File: config.mk
export PLATFORM = ihp-sg13g2
export DESIGN_NAME = crc_dir_arbiter
export DESIGN_NICKNAME = d
export VERILOG_FILES = /design/src/rtl/crc_dir_arbiter.sv
export SDC_FILE = /design/constraint.sdc
export NUM_CORES = 1
export LEC_CHECK = 0
export BUFFER_PORTS_ARGS = -buffer_cell sg13g2_buf_2
export CORE_MARGIN = 20
export CORE_UTILIZATION = 50
export CTS_CLUSTER_SIZE = 5
export DETAILED_ROUTE_END_ITERATION = 8
export PLACE_DENSITY = 0.82
export SETUP_SLACK_MARGIN = 0.15
export SKIP_CTS_REPAIR_TIMING = 1
export SLEW_MARGIN = 20
export SYNTH_ARGS = -nofsm -noshare
export SYNTH_HDL_FRONTEND = slang
export SYNTH_SLANG_ARGS = --single-unit
File: constraint.sdc
create_clock -name clk -period 1.9 [get_ports clk]
set_clock_uncertainty 0.2 [all_clocks]
set_input_delay 0.095 -clock clk [delete_from_list [all_inputs] [get_ports clk]]
set_output_delay 0.095 -clock clk [all_outputs]
set_load 0.1 [all_outputs]
File: src/rtl/crc_dir_arbiter.sv
// crc_dir_arbiter: serialises directory RAM accesses from the comparator and two cores,
// with starvation-aware priority and a fixed-latency read path.
module crc_dir_arbiter #(
  parameter int AW         = 4,
  parameter int DW         = 16,
  parameter int RD_LAT     = 2,
  parameter int STARVE_MAX = 4
) (
  input  logic            clk,
  input  logic            rst,
  input  logic [2:0]      req,
  input  logic [2:0]      we,
  input  logic [3*AW-1:0] adr_i,
  input  logic [3*DW-1:0] wdata_i,
  output logic [2:0]      ack,
  output logic [DW-1:0]   rdata_o,
  output logic            busy,
  output logic [1:0]      grant_id,
  output logic            mem_en,
  output logic            mem_we,
  output logic [AW-1:0]   mem_adr,
  output logic [DW-1:0]   mem_wdata,
  input  logic [DW-1:0]   mem_rdata
);
  localparam int CW = RD_LAT > 1 ? $clog2(RD_LAT) : 1;
  typedef enum logic [1:0] {IDLE, ISSUE, WAIT, DONE} state_e;
  state_e        state_q;
  logic [2:0]    cnt1_q, cnt2_q, cnt1_d, cnt2_d;
  logic          rr2_q;
  logic          we_q;
  logic [CW-1:0] wcnt_q;
  logic          st1, st2;
  logic [1:0]    pref, win;
  logic          win_we;
  logic [AW-1:0] win_adr;
  logic [DW-1:0] win_wdata;
  // rr2_q set means core2 was the last core granted, so core1 is preferred next
  always_comb begin
    st1       = req[1] && cnt1_q == 3'(STARVE_MAX);
    st2       = req[2] && cnt2_q == 3'(STARVE_MAX);
    pref      = rr2_q ? 2'd1 : 2'd2;
    win       = (st1 && st2) ? pref :
                st1 ? 2'd1 :
                st2 ? 2'd2 :
                req[0] ? 2'd0 :
                (req[1] && req[2]) ? pref :
                req[1] ? 2'd1 : 2'd2;
    win_we    = win == 2'd2 ? we[2] : win == 2'd1 ? we[1] : we[0];
    win_adr   = win == 2'd2 ? adr_i[2*AW +: AW] : win == 2'd1 ? adr_i[AW +: AW] : adr_i[0 +: AW];
    win_wdata = win == 2'd2 ? wdata_i[2*DW +: DW] : win == 2'd1 ? wdata_i[DW +: DW] : wdata_i[0 +: DW];
    cnt1_d    = win == 2'd1 ? 3'd0 : (req[1] && cnt1_q != 3'd7) ? cnt1_q + 3'd1 : cnt1_q;
    cnt2_d    = win == 2'd2 ? 3'd0 : (req[2] && cnt2_q != 3'd7) ? cnt2_q + 3'd1 : cnt2_q;
  end
  always_ff @(posedge clk or posedge rst) begin
    if (rst) begin
      state_q   <= IDLE;
      ack       <= '0;
      rdata_o   <= '0;
      busy      <= 1'b0;
      grant_id  <= 2'd3;
      mem_en    <= 1'b0;
      mem_we    <= 1'b0;
      mem_adr   <= '0;
      mem_wdata <= '0;
      cnt1_q    <= '0;
      cnt2_q    <= '0;
      rr2_q     <= 1'b1;
      we_q      <= 1'b0;
      wcnt_q    <= '0;
    end else begin
      case (state_q)
        IDLE: if (|req) begin
          state_q   <= ISSUE;
          busy      <= 1'b1;
          grant_id  <= win;
          we_q      <= win_we;
          mem_en    <= 1'b1;
          mem_we    <= win_we;
          mem_adr   <= win_adr;
          mem_wdata <= win_wdata;
          cnt1_q    <= cnt1_d;
          cnt2_q    <= cnt2_d;
          if (win != 2'd0) rr2_q <= win == 2'd2;
        end
        ISSUE: begin
          mem_en  <= 1'b0;
          mem_we  <= 1'b0;
          wcnt_q  <= '0;
          state_q <= we_q ? DONE : WAIT;
          if (we_q) ack <= 3'b001 << grant_id;
        end
        WAIT: if (wcnt_q == CW'(RD_LAT - 1)) begin
          rdata_o <= mem_rdata;
          ack     <= 3'b001 << grant_id;
          state_q <= DONE;
        end else begin
          wcnt_q <= wcnt_q + CW'(1);
        end
        DONE: begin
          ack      <= '0;
          busy     <= 1'b0;
          grant_id <= 2'd3;
          state_q  <= IDLE;
        end
        default: state_q <= IDLE;
      endcase
    end
  end
endmodule

---- Word level (Yosys, flattened, before mapping) ----
Index checks and enable logic that the tools add are counted.
word-level totals
  bits in registers ....................... 55
  input port bits ......................... 84
  output and inout bits ................... 44
operators by class
  add/sub/neg operators ................... 3
  equal/unequal tests ..................... 12
  shift operators ......................... 1
  multiplexer cells ....................... 33
  reduce and logical (&&, ||, !) cells .... 24
operators with widths
  operator             count
  $mux 16              2
  $mux 2               10
  $mux 3               6
  $reduce_and 3->1     4
  $reduce_bool 2->1    6
  $reduce_and 2->1     5
  $pmux 3 s3           1
  $mux 4               2
  $pmux 1 s2           4
  $pmux 2 s4           1
  $add 3x1->3 const B  2
  $eq 2x2->1 const B   3
  $eq 3x3->1 const B   2
  $logic_and 1x1->1    6
  $mux 1               6
  $ne 2x2->1 const B   3
  $ne 3x3->1 const B   2
  $eq 2x1->1 const B   2
  $pmux 2 s2           1
  $reduce_bool 3->1    1
  $reduce_or 3->1      1
  $shl 1x2->3 const A  1
  $logic_not 2->1      1
  $add 1x1->1 const B  1

---- Depth between registers and ports, before layout ----
Gate-level depths: netlist of the first run.
  depth in word-level cells ............... 11
  gate-level depth with buffers ........... 8
  depth with buffers taken out ............ 5

---- Least setup slack after synthesis of the first run ----
No wires, ideal clock.
  kind .................................... register to register
  start ................................... register cnt1_q[2]
  end ..................................... register mem_wdata[0]
  setup time .............................. 0.119 ns
  arrival time ............................ 1.085 ns
  path slack .............................. 0.496 ns
  stages on the path, launching flop included .. 8
  path buffers ............................ 2
  period minus slack after synthesis ...... 1.404 ns
  cells stage by stage .................... dfrbpq_1 -> and2_1 -> buf_4 -> a221oi_1 -> a21o_1 -> nor2_2 -> buf_4 -> a21o_1
on the way
  cells in the longest elaborated chain, start to end .. 7
  elaborated cells on any way between the ends .. 9
  classes of those cells .................. eq/ne: 3; mux: 4; reduce/logical: 2
RTL lines
  item                                                line    text
  start, declared                                     28      logic [2:0] cnt1_q, cnt2_q, cnt1_d, cnt2_d;
  start signal, assigned                              81      cnt1_q <= cnt1_d;
  $eq 3x3->1 *                                        39      st1 = req[1] && cnt1_q == 3'(STARVE_MAX);
  $logic_and 1x1->1 *                                 39
  $mux 2 / $logic_and 1x1->1 (equally long branches)  43, 42
  $mux 2 *                                            42      win = (st1 && st2) ? pref :
  $eq 2x1->1                                          50      win_wdata = win == 2'd2 ? wdata_i[2*DW +: DW] : win == 2'd1 ? wdata_i[DW +: DW] : wdata_i[0 +: DW];
  $mux 16                                             50
  $mux 16 *                                           50
  end signal, assigned                                80      mem_wdata <= win_wdata;
  end, declared                                       22      output logic [DW-1:0] mem_wdata,
Every way passes the cells marked *; elsewhere a longest branch is shown, timed or not.
A chain may end at the register's enable or synchronous reset.

---- Final worst setup path of the first run ----
  start ................................... register cnt1_q[2]
  end ..................................... register mem_wdata[6]
The elaborated chain is that of the path after synthesis.

==> flow_metrics.py, run 1 <==
metrics = {
    "yosys": {
        "ys_ff_latch": 55,
        "synth.top_cell.area_share_pct": 51.0,
        "syn_inst": 296,
        "ys_seq_area_share_pct": 51.0,
        "ys_types": 24,
        "synthFlopType": "dfrbpq_1",
        "synth.most_common_cell": "dfrbpq_1",
        "yosys_warnings": 1,
        "synth_area_mm2": 0.00528,
        "synthTopCellsByCount": "55 x dfrbpq_1, 49 x nand2_1, 36 x o21ai_1",
        "synth.area.top_cells": "dfrbpq_1 51%, mux2_1 9.6%, nand2_1 6.7%, o21ai_1 6.2%, a21o_1 5.8%",
        "syn_nets": 380,
        "avgSynthCellArea_um2": 17.8,
        "synth_top_area_cell": "dfrbpq_1",
    },
    "final_layout": {
        "antennaDiodeCount": 0,
        "drive_gt1_share_pct": 28.5,
        "fill_cells": 388,
        "final_net_count": 615,
        "fin_area_mm2": 0.00791,
        "area_growth_pct": 49.8,
    },
    "sta": {
        "maxSlewViolCount": 0,
        "finalSetupTns_ns": 0,
        "rsz0062_at_grt": "no",
        "hold_viol_final": 0,
        "finalHoldWorstSlack_ns": 0.0122,
        "finalCritPeriodShare_pct": 87.5,
        "tightest_slew_ns": 0.367,
        "period_minus_slack_ns": 1.66,
        "drv_fanout": 0,
        "setup_viol": 0,
        "relSlewSlack_pct": 85.4,
        "clock.fmax_ghz": 0.601,
    },
    "min_path": {
        "hold_path.class": "input port to flop",
        "hold_depth": 5,
        "min_from": "req[1]",
        "whs_endpoint": "cnt1_q[1]",
    },
    "power_and_ir_drop": {
        "peakVddDrop_mv": 17.7,
        "leakage_nw": 210,
        "cellPowerDensity_mw_per_mm2": 793,
    },
    "floorplan": {
        "start_util_pct": 52.5,
        "n_tap_cell": 0,
        "fp.dieH_um": 143,
        "core_mm2": 0.0100,
        "io_pins": 128,
        "rows": 26,
        "die_w_um": 143,
        "dieArea_mm2": 0.0204,
    },
    "global_routing": {
        "grt_pass1_vias": 2777,
        "grt_max_degree": 9,
        "grt_use_total_pct": 8.41,
        "gr-total-overflow": 0,
        "antenna_found_initial": 0,
        "grt_pass1_wl_mm": 18.9,
    },
    "cts": {
        "cts_max_path_buffers": 2,
        "cts_root_buffer": "buf_4",
        "clock_latency_ns": 0.23,
        "htreeDepth": 3,
        "clock_sinks": 55,
        "cts_tree": "built",
        "cts_buffers": 9,
        "path_clk_slew_ns": 0.05,
    },
    "worst_setup_path": {
        "cpMostUsedCell": "buf_1",
        "cp-end-kind": "flop",
        "r2r_start": "cnt1_q[2]",
        "r2r-end": "mem_wdata[6]",
        "cp_slowest_stage_delay_ns": 0.23,
        "criticalPathCategory": "flop to flop",
        "cp-start-kind": "flop",
        "reg2reg_depth": 7,
        "crit_required_ns": 1.81,
        "rrSetupSlack_ns": 0.24,
        "cp.arrival_ns": 1.58,
        "worstPathCellList": "and2_1 > nand3_1 > buf_1 > a21oi_2 > buf_1 > o21ai_1 > a21o_1",
        "critPathSlowestCell": "buf_1",
        "crit_fanout": 8,
    },
    "route": {
        "routedWlPerCell_um": 29.9,
        "drt_pass1_iterations": 4,
        "num_vias": 3196,
        "viasPerCell": 6.03,
        "route.metal4.wl_mm": 1.18,
        "ant_nets": 0,
        "totalWireLength_mm": 15.8,
        "drt_first_iter_violations": 281,
        "metal3_length_mm": 5.27,
        "drcViolationCount": 0,
        "wl_metal2_mm": 9.36,
    },
    "placed_design": {
        "dp_hpwl_mm": 10.4,
        "place_area_mm2": 0.00648,
        "portBuffers": 127,
        "routabilityCongestion": 0.587,
    },
    "flow_run": {
        "cap_violations": 0,
    },
    "outcome": {
        "status": "completed",
    },
}
[routing by layer]
| layer | GRT usage (%) | vias up | share of wire (%) |
|---|---|---|---|
| Metal4 | 0 | 8 | 7.5 |
| Metal1 | - | 1539 | - |
| Metal2 | 23.5 | 1492 | 59 |
| Metal3 | 11.6 | 157 | 33 |
| Metal5 | 0 | - | 0.20 |
[registers in the layout, indices dropped and copies added (netlist names)]
| name | count |
|---|---|
| ack | 3 |
| busy | 1 |
| cnt1_q | 3 |
| cnt2_q | 3 |
| grant_id | 2 |
| mem_adr | 4 |
| mem_en | 1 |
| mem_wdata | 16 |
| mem_we | 1 |
| rdata_o | 16 |
| rr2_q | 1 |
| state_q | 2 |
| wcnt_q | 1 |
| we_q | 1 |
[worst max path at each step]
stage | start | end | slack [ns] | cells past startpoint
2_1_floorplan | rst | ack[0] | 0.43 | 1
3_3_place_gp | state_q[0] | mem_wdata[10] | 0.31 | 6
3_5_place_dp | cnt1_q[2] | mem_wdata[6] | 0.25 | 6
4_1_cts | cnt1_q[2] | mem_wdata[6] | 0.21 | 6
5_1_grt | cnt1_q[1] | mem_wdata[6] | 0.14 | 6
6_report | cnt1_q[2] | mem_wdata[6] | 0.24 | 7
[cell families (layout without fill, tap and decap cells)]
family / Yosys count / after routing / synth area share [%]
and+or+nand+nor: 97 / 97 / 14.8
buffers and inverters: 27 / 261 / 5.19
AOI/OAI and AO/OA: 81 / 81 / 16.3
DFF: 55 / 55 / 51.0
muxes: 36 / 36 / 12.7
[through the flow]
step / total power, W / std cells / util, % / setup slack [ns]
6_report: 0.00627 / 530 / 78.7 / 0.237
5_1_grt: 0.00651 / 530 / 78.7 / 0.145
4_1_cts: 0.00612 / 450 / 65.9 / 0.215
3_5_place_dp: 0.00571 / 440 / 64.5 / 0.247
3_3_place_gp: 0.00563 / 440 / 64.5 / 0.310
2_1_floorplan: 0.00505 / 296 / - / 0.434
[placed cells by master (no fill, tap or decap), drive strengths merged, types with 3 or more instances in the layout]
master	synthesis	layout
a21o	24	24
a21oi	12	12
a221oi	5	5
a22oi	4	4
and2	4	4
buf	16	171
dfrbpq	55	55
dlygate4sd3	0	78
inv	11	12
mux2	36	36
nand2	49	49
nand2b	10	10
nand3	3	3
nor2	16	16
nor2b	7	7
nor3	5	5
o21ai	36	36
[report_power, final]
| group | total [W] | switching, W | internal, W |
|---|---|---|---|
| logic | 0.00330 | 0.00234 | 0.000957 |
| clock network | 0.000412 | 0.000236 | 0.000176 |
| registers | 0.00256 | 0.000227 | 0.00234 |
[critical path: cells and delay by family, from the launching register on]
| family | cells | cell delay, ns |
|---|---|---|
| buf+inv | 2 | 0.36 |
| flops | 1 | 0.21 |
| compound gates | 3 | 0.46 |
| simple gates | 2 | 0.31 |
[cell type report]
class / instances / area, um^2 / area share, %
multi-input combinational: 214 / 2310 / 29.2
timing repair buffer: 240 / 2710 / 34.2
sequential: 55 / 2690 / 34.1
inverter: 11 / 59.9 / 0.757
clock inverter: 1 / 5.44 / 0.0689
clock buffer: 9 / 131 / 1.65
(Power assumes the default switching activity.)
==> run 2: changes to the inputs <==
--- a/config.mk
+++ b/config.mk
@@ -6,11 +6,11 @@
 export NUM_CORES = 1
 export LEC_CHECK = 0
 export BUFFER_PORTS_ARGS = -buffer_cell sg13g2_buf_2
-export CORE_MARGIN = 20
 export CORE_UTILIZATION = 50
 export CTS_CLUSTER_SIZE = 5
 export DETAILED_ROUTE_END_ITERATION = 8
 export PLACE_DENSITY = 0.82
+export RECOVER_POWER = 50
 export SETUP_SLACK_MARGIN = 0.15
 export SKIP_CTS_REPAIR_TIMING = 1
 export SLEW_MARGIN = 20
==> run 2 against run 1 <==
Against the previous run:
- sequential power barely moved
- sequential share of layout area increased by 0.063 points
- global-route usage increased by 0.099 points
- power fell by 0.95%
- utilization decreased by 0.14 points
- flip-flop and latch count is the same
- via count increased by 0.81%
- die area is 6.9% lower
- non-clock buffer count up 5
- clock power hardly changed
- highest routed layer unchanged
==> flow_metrics.py, run 2 (synthesis results as in run 1) <==
metrics = {
    "outcome": {
        "status": "completed",
    },
    "final_layout": {
        "area_growth_pct": 49.5,
        "final_net_count": 620,
        "antennaDiodeCount": 0,
        "fin_area_mm2": 0.00789,
        "fill_cells": 407,
        "layout_common_cells": "107 x buf_2, 78 x dlygate4sd3_1, 59 x buf_1",
        "final_common_cell": "buf_2",
        "top_regs": "mem_wdata (16), rdata_o (16), mem_adr (4)",
        "final_cells": 535,
        "drive_gt1_share_pct": 24.3,
    },
    "global_routing": {
        "antenna_found_initial": 0,
        "grt_pass1_wl_mm": 18.3,
        "grt_max_degree": 9,
        "gr-total-overflow": 0,
        "grt_pass1_vias": 2808,
        "grt_use_total_pct": 8.51,
    },
    "cts": {
        "path_clk_slew_ns": 0.05,
        "htreeDepth": 3,
        "cts_tree": "built",
        "clock_latency_ns": 0.23,
        "cts_max_path_buffers": 2,
        "clock_sinks": 55,
        "cts_root_buffer": "buf_4",
        "cts_buffers": 9,
    },
    "sta": {
        "clock.fmax_ghz": 0.605,
        "rsz0062_at_grt": "no",
        "tightest_slew_ns": 0.466,
        "finalSetupTns_ns": 0,
        "relSlewSlack_pct": 81.4,
        "drv_fanout": 0,
        "maxSlewViolCount": 0,
        "period_minus_slack_ns": 1.65,
        "setup_viol": 0,
        "finalCritPeriodShare_pct": 87.0,
        "hold_viol_final": 0,
    },
    "power_and_ir_drop": {
        "comb_power_share_pct": 52.0,
        "p_sw_share_pct": 44.9,
        "p_clk_share_pct": 6.6,
        "seqPwrFrac_pct": 41.3,
        "power_w": 0.00621,
        "peakVddDrop_mv": 8.26,
        "leakage_nw": 206,
        "cellPowerDensity_mw_per_mm2": 787,
        "power.internal_w": 0.00342,
        "p_switching_w": 0.00279,
    },
    "route": {
        "wl_metal2_mm": 8.62,
        "viasPerCell": 6.02,
        "routedWlPerCell_um": 28.9,
        "drt_first_iter_violations": 457,
        "drcViolationCount": 0,
        "metal3_length_mm": 5.26,
        "drt_pass1_iterations": 5,
        "totalWireLength_mm": 15.5,
        "route.metal4.wl_mm": 1.61,
        "num_vias": 3222,
        "ant_nets": 0,
    },
    "placed_design": {
        "place_area_mm2": 0.00650,
        "placed_cells": 446,
        "routabilityCongestion": 0.570,
        "portBuffers": 127,
        "dp_hpwl_mm": 9.91,
    },
    "floorplan": {
        "dieArea_mm2": 0.0190,
        "fp.dieH_um": 138,
        "n_tap_cell": 0,
        "die_w_um": 138,
        "core_mm2": 0.0100,
        "io_pins": 128,
        "rows": 26,
        "start_util_pct": 52.5,
    },
    "min_path": {
        "hold_path.class": "input port to flop",
    },
    "worst_setup_path": {
        "cp-end-kind": "flop",
        "cp.arrival_ns": 1.57,
        "crit_fanout": 8,
        "criticalPathCategory": "flop to flop",
        "crit_required_ns": 1.82,
        "cp_slowest_stage_delay_ns": 0.25,
        "worstPathCellList": "nor2b_1 > nand2_1 > a21oi_1 > buf_2 > mux2_1 > a21o_1",
        "critPathSlowestCell": "dfrbpq_1",
        "rrSetupSlack_ns": 0.25,
        "cp-start-kind": "flop",
    },
    "flow_run": {
        "cap_violations": 0,
    },
}
## run 2: path summary, 6_finish.rpt
| kind | startpoint | endpoint | depth (start not counted) |
|---|---|---|---|
| max reg2reg | cnt2_q[0] | mem_wdata[0] | 6 |
| max in group asynchronous | rst | rr2_q | 4 |
| min in group asynchronous | rst | cnt1_q[2] | 3 |
| max | cnt2_q[0] | mem_wdata[0] | 6 |
| min | req[1] | cnt1_q[1] | 5 |
| min reg2reg | mem_we | mem_we | 2 |
## run 2: worst max-delay path: cells and delay by family, from the launching register on
family                 cells  cell delay, ns
flip-flops                 1            0.25
AND/OR/NAND/NOR            2            0.31
multiplexers               1            0.21
buffers and inverters      1            0.22
AO/OA/AOI/OAI              2            0.37
## run 2: through the flow
stage	utilization, %	hold WS, ns	setup WS [ns]
4_1_cts	66.1	-0.162	0.266
3_3_place_gp	64.7	0.0844	0.318
5_1_grt	78.5	0.0127	0.105
2_1_floorplan	-	0.00335	0.434
3_5_place_dp	64.7	0.0879	0.290
6_report	78.5	0.00833	0.247
## run 2: layout make-up
class                   count  area (um^2)  area share [%]
flip-flops and latches     55         2690            34.1
repair buffers            245         2690            34.1
multi-input cells         214         2310            29.3
clock buffers               9          131            1.66
inverters                  11         59.9           0.759
clock inverters             1         5.44          0.0690
## run 2: power groups by stage
stage	logic, W	registers [W]	clock network [W]
final	0.00323	0.00257	0.000413
after detailed placement	0.00311	0.00258	0
after global routing	0.00340	0.00262	0.000460
after global placement	0.00306	0.00256	0
after floorplan	0.00113	0.00392	0
after CTS	0.00311	0.00256	0.000421
## run 2: metal layers
layer	part of all wire, %	vias to the layer above	GRT usage, %
Metal1	-	1551	-
Metal2	56	1468	23.6
Metal3	34	201	12.0
Metal4	10	2	0
Metal5	0.065	-	0
==> run 3: changes to the inputs <==
==> constraint.sdc (replaced) <==
create_clock -name clk -period 1.9 [get_ports clk]
set_clock_uncertainty 0.2 [all_clocks]
set_input_delay 0.38 -clock clk [delete_from_list [all_inputs] [get_ports clk]]
set_output_delay 0.38 -clock clk [all_outputs]
set_load 0.1 [all_outputs]
==> run 3 against run 2 <==
Against the previous run:
- clock-buffer cell count did not move
- first-iteration DRC count fell by 71%
- flip-flop and latch count did not move
- sequential share of layout area rose by 6.2 points
- critical endpoint is now mem_wdata[7]
- cell count fell by 15%
- power fell by 1.6%
- die area did not move
- via count fell by 19%
- worst setup slack improved by 0.026 ns
- worst hold slack improved by 0.090 ns
- combinational power fell by 2%
==> flow_metrics.py, run 3 (synthesis results as in run 1) <==
metrics = {
    "placed_design": {
        "portBuffers": 127,
        "routabilityCongestion": 0.572,
        "dp_hpwl_mm": 10.0,
        "post-place-ws_ns": 0.113,
    },
    "global_routing": {
        "grt_use_metal3_pct": 12.3,
        "grt_use_total_pct": 8.80,
        "grt_max_degree": 9,
        "grt-busiest-layer": "Metal2",
        "use_metal4_pct": 0.0731,
        "grt_pass1_vias": 2714,
        "grt_pass1_wl_mm": 18.7,
        "gr-total-overflow": 0,
        "antenna_found_initial": 0,
        "use_metal2_pct": 24.4,
    },
    "cts": {
        "clock_latency_ns": 0.23,
        "cts_root_buffer": "buf_4",
        "cts_buffers": 9,
        "path_clk_slew_ns": 0.05,
        "cts_tree": "built",
        "htreeDepth": 3,
        "clock_sinks": 55,
        "cts_max_path_buffers": 2,
    },
    "worst_setup_path": {
        "cp.arrival_ns": 1.54,
        "crit_required_ns": 1.82,
        "critPathLaunch": "req[1]",
        "cp-end-kind": "flop",
        "crit_fanout": 8,
        "rrSetupSlack_ns": 0.34,
        "criticalPathCategory": "input port to flop",
        "r2r_start": "cnt1_q[2]",
        "cp-start-kind": "input port",
    },
    "sta": {
        "tightest_slew_ns": 0.469,
        "setup_ws_ns": 0.273,
        "clock.fmax_ghz": 0.615,
        "period_minus_slack_ns": 1.63,
        "rsz0062_at_grt": "no",
        "relSlewSlack_pct": 81.3,
        "hold_viol_final": 0,
        "drv_fanout": 0,
        "finalSetupTns_ns": 0,
        "finalCritPeriodShare_pct": 85.6,
        "setup_viol": 0,
        "maxSlewViolCount": 0,
    },
    "route": {
        "totalWireLength_mm": 12.1,
        "routedWlPerCell_um": 26.7,
        "num_vias": 2596,
        "drt_first_iter_violations": 133,
        "drt_pass1_iterations": 4,
        "drcViolationCount": 0,
        "ant_nets": 0,
        "viasPerCell": 5.72,
    },
    "final_layout": {
        "antennaDiodeCount": 0,
        "drive_gt1_share_pct": 30.8,
        "final_net_count": 539,
        "final_common_cell": "buf_2",
        "top_regs": "mem_wdata (16), rdata_o (16), mem_adr (4)",
        "layout_common_cells": "114 x buf_2, 55 x dfrbpq_1, 49 x nand2_1",
        "area_growth_pct": 26.5,
    },
    "min_path": {
        "min_from": "ack[1]",
        "hold_path.class": "flop to flop",
    },
    "floorplan": {
        "fp.dieH_um": 138,
        "start_util_pct": 52.5,
        "n_tap_cell": 0,
        "rows": 26,
        "die_w_um": 138,
        "io_pins": 128,
        "dieArea_mm2": 0.0190,
        "core_mm2": 0.0100,
    },
    "power_and_ir_drop": {
        "leakage_nw": 248,
        "peakVddDrop_mv": 12.1,
        "cellPowerDensity_mw_per_mm2": 915,
    },
    "outcome": {
        "status": "completed",
    },
    "flow_run": {
        "cap_violations": 0,
    },
}
run 3: cell count changes in the layout (fill, tap and decap cells not counted):
cell           previous run  this run
dlygate4sd3_1            78         0
buf_1                    59        45
buf_2                   107       114
buf_8                     0         5
buf_4                    10         9
nor2b_1                   6         7
nor2b_2                   1         0
run 3: layout make-up:
cell class | instances | area, um^2
multi-input cells | 214 | 2310
clock inverters | 1 | 5.44
clock buffers | 9 | 131
fillers | 528 | 3370
inverters | 11 | 59.9
flip-flops and latches | 55 | 2690
repair buffers | 164 | 1480
run 3: path summary, 6_finish.rpt:
kind | to | cells past startpoint
max reg2reg | mem_wdata[7] | 6
min in group asynchronous | rdata_o[9] | 2
min reg2reg | ack[1] | 2
max in group asynchronous | mem_wdata[9] | 4
min | ack[1] | 2
max | mem_wdata[7] | 7
run 3: power by group:
group	switching, W	internal, W
sequential	0.000213	0.00234
clock	0.000232	0.000176
combinational	0.00226	0.000895
total	0.00270	0.00341
run 3: per-layer routing:
layer | wire length [um] | share of wire, %
Metal2 | 6970 | 57
Metal5 | 0 | 0
Metal3 | 4800 | 40
Metal4 | 352 | 2.9
run 3: worst max-delay path, cell delays in order:
cell and delay (ns):
buf_1 0.13, and2_1 0.20, nand3_1 0.18, a21o_1 0.17
nor2_2 0.13, buf_1 0.21, a21o_1 0.16
run 3: through the flow:
step	area, um^2	power, W	hold WS [ns]	std cells	util (%)
after floorplan	5280	0.00505	0.0712	296	-
after global placement	6570	0.00570	0.0854	444	65.4
after detailed placement	6570	0.00576	0.0905	444	65.4
after CTS	6710	0.00617	0.104	454	66.8
after global routing	6680	0.00641	0.108	454	66.5
final	6680	0.00611	0.0986	454	66.5
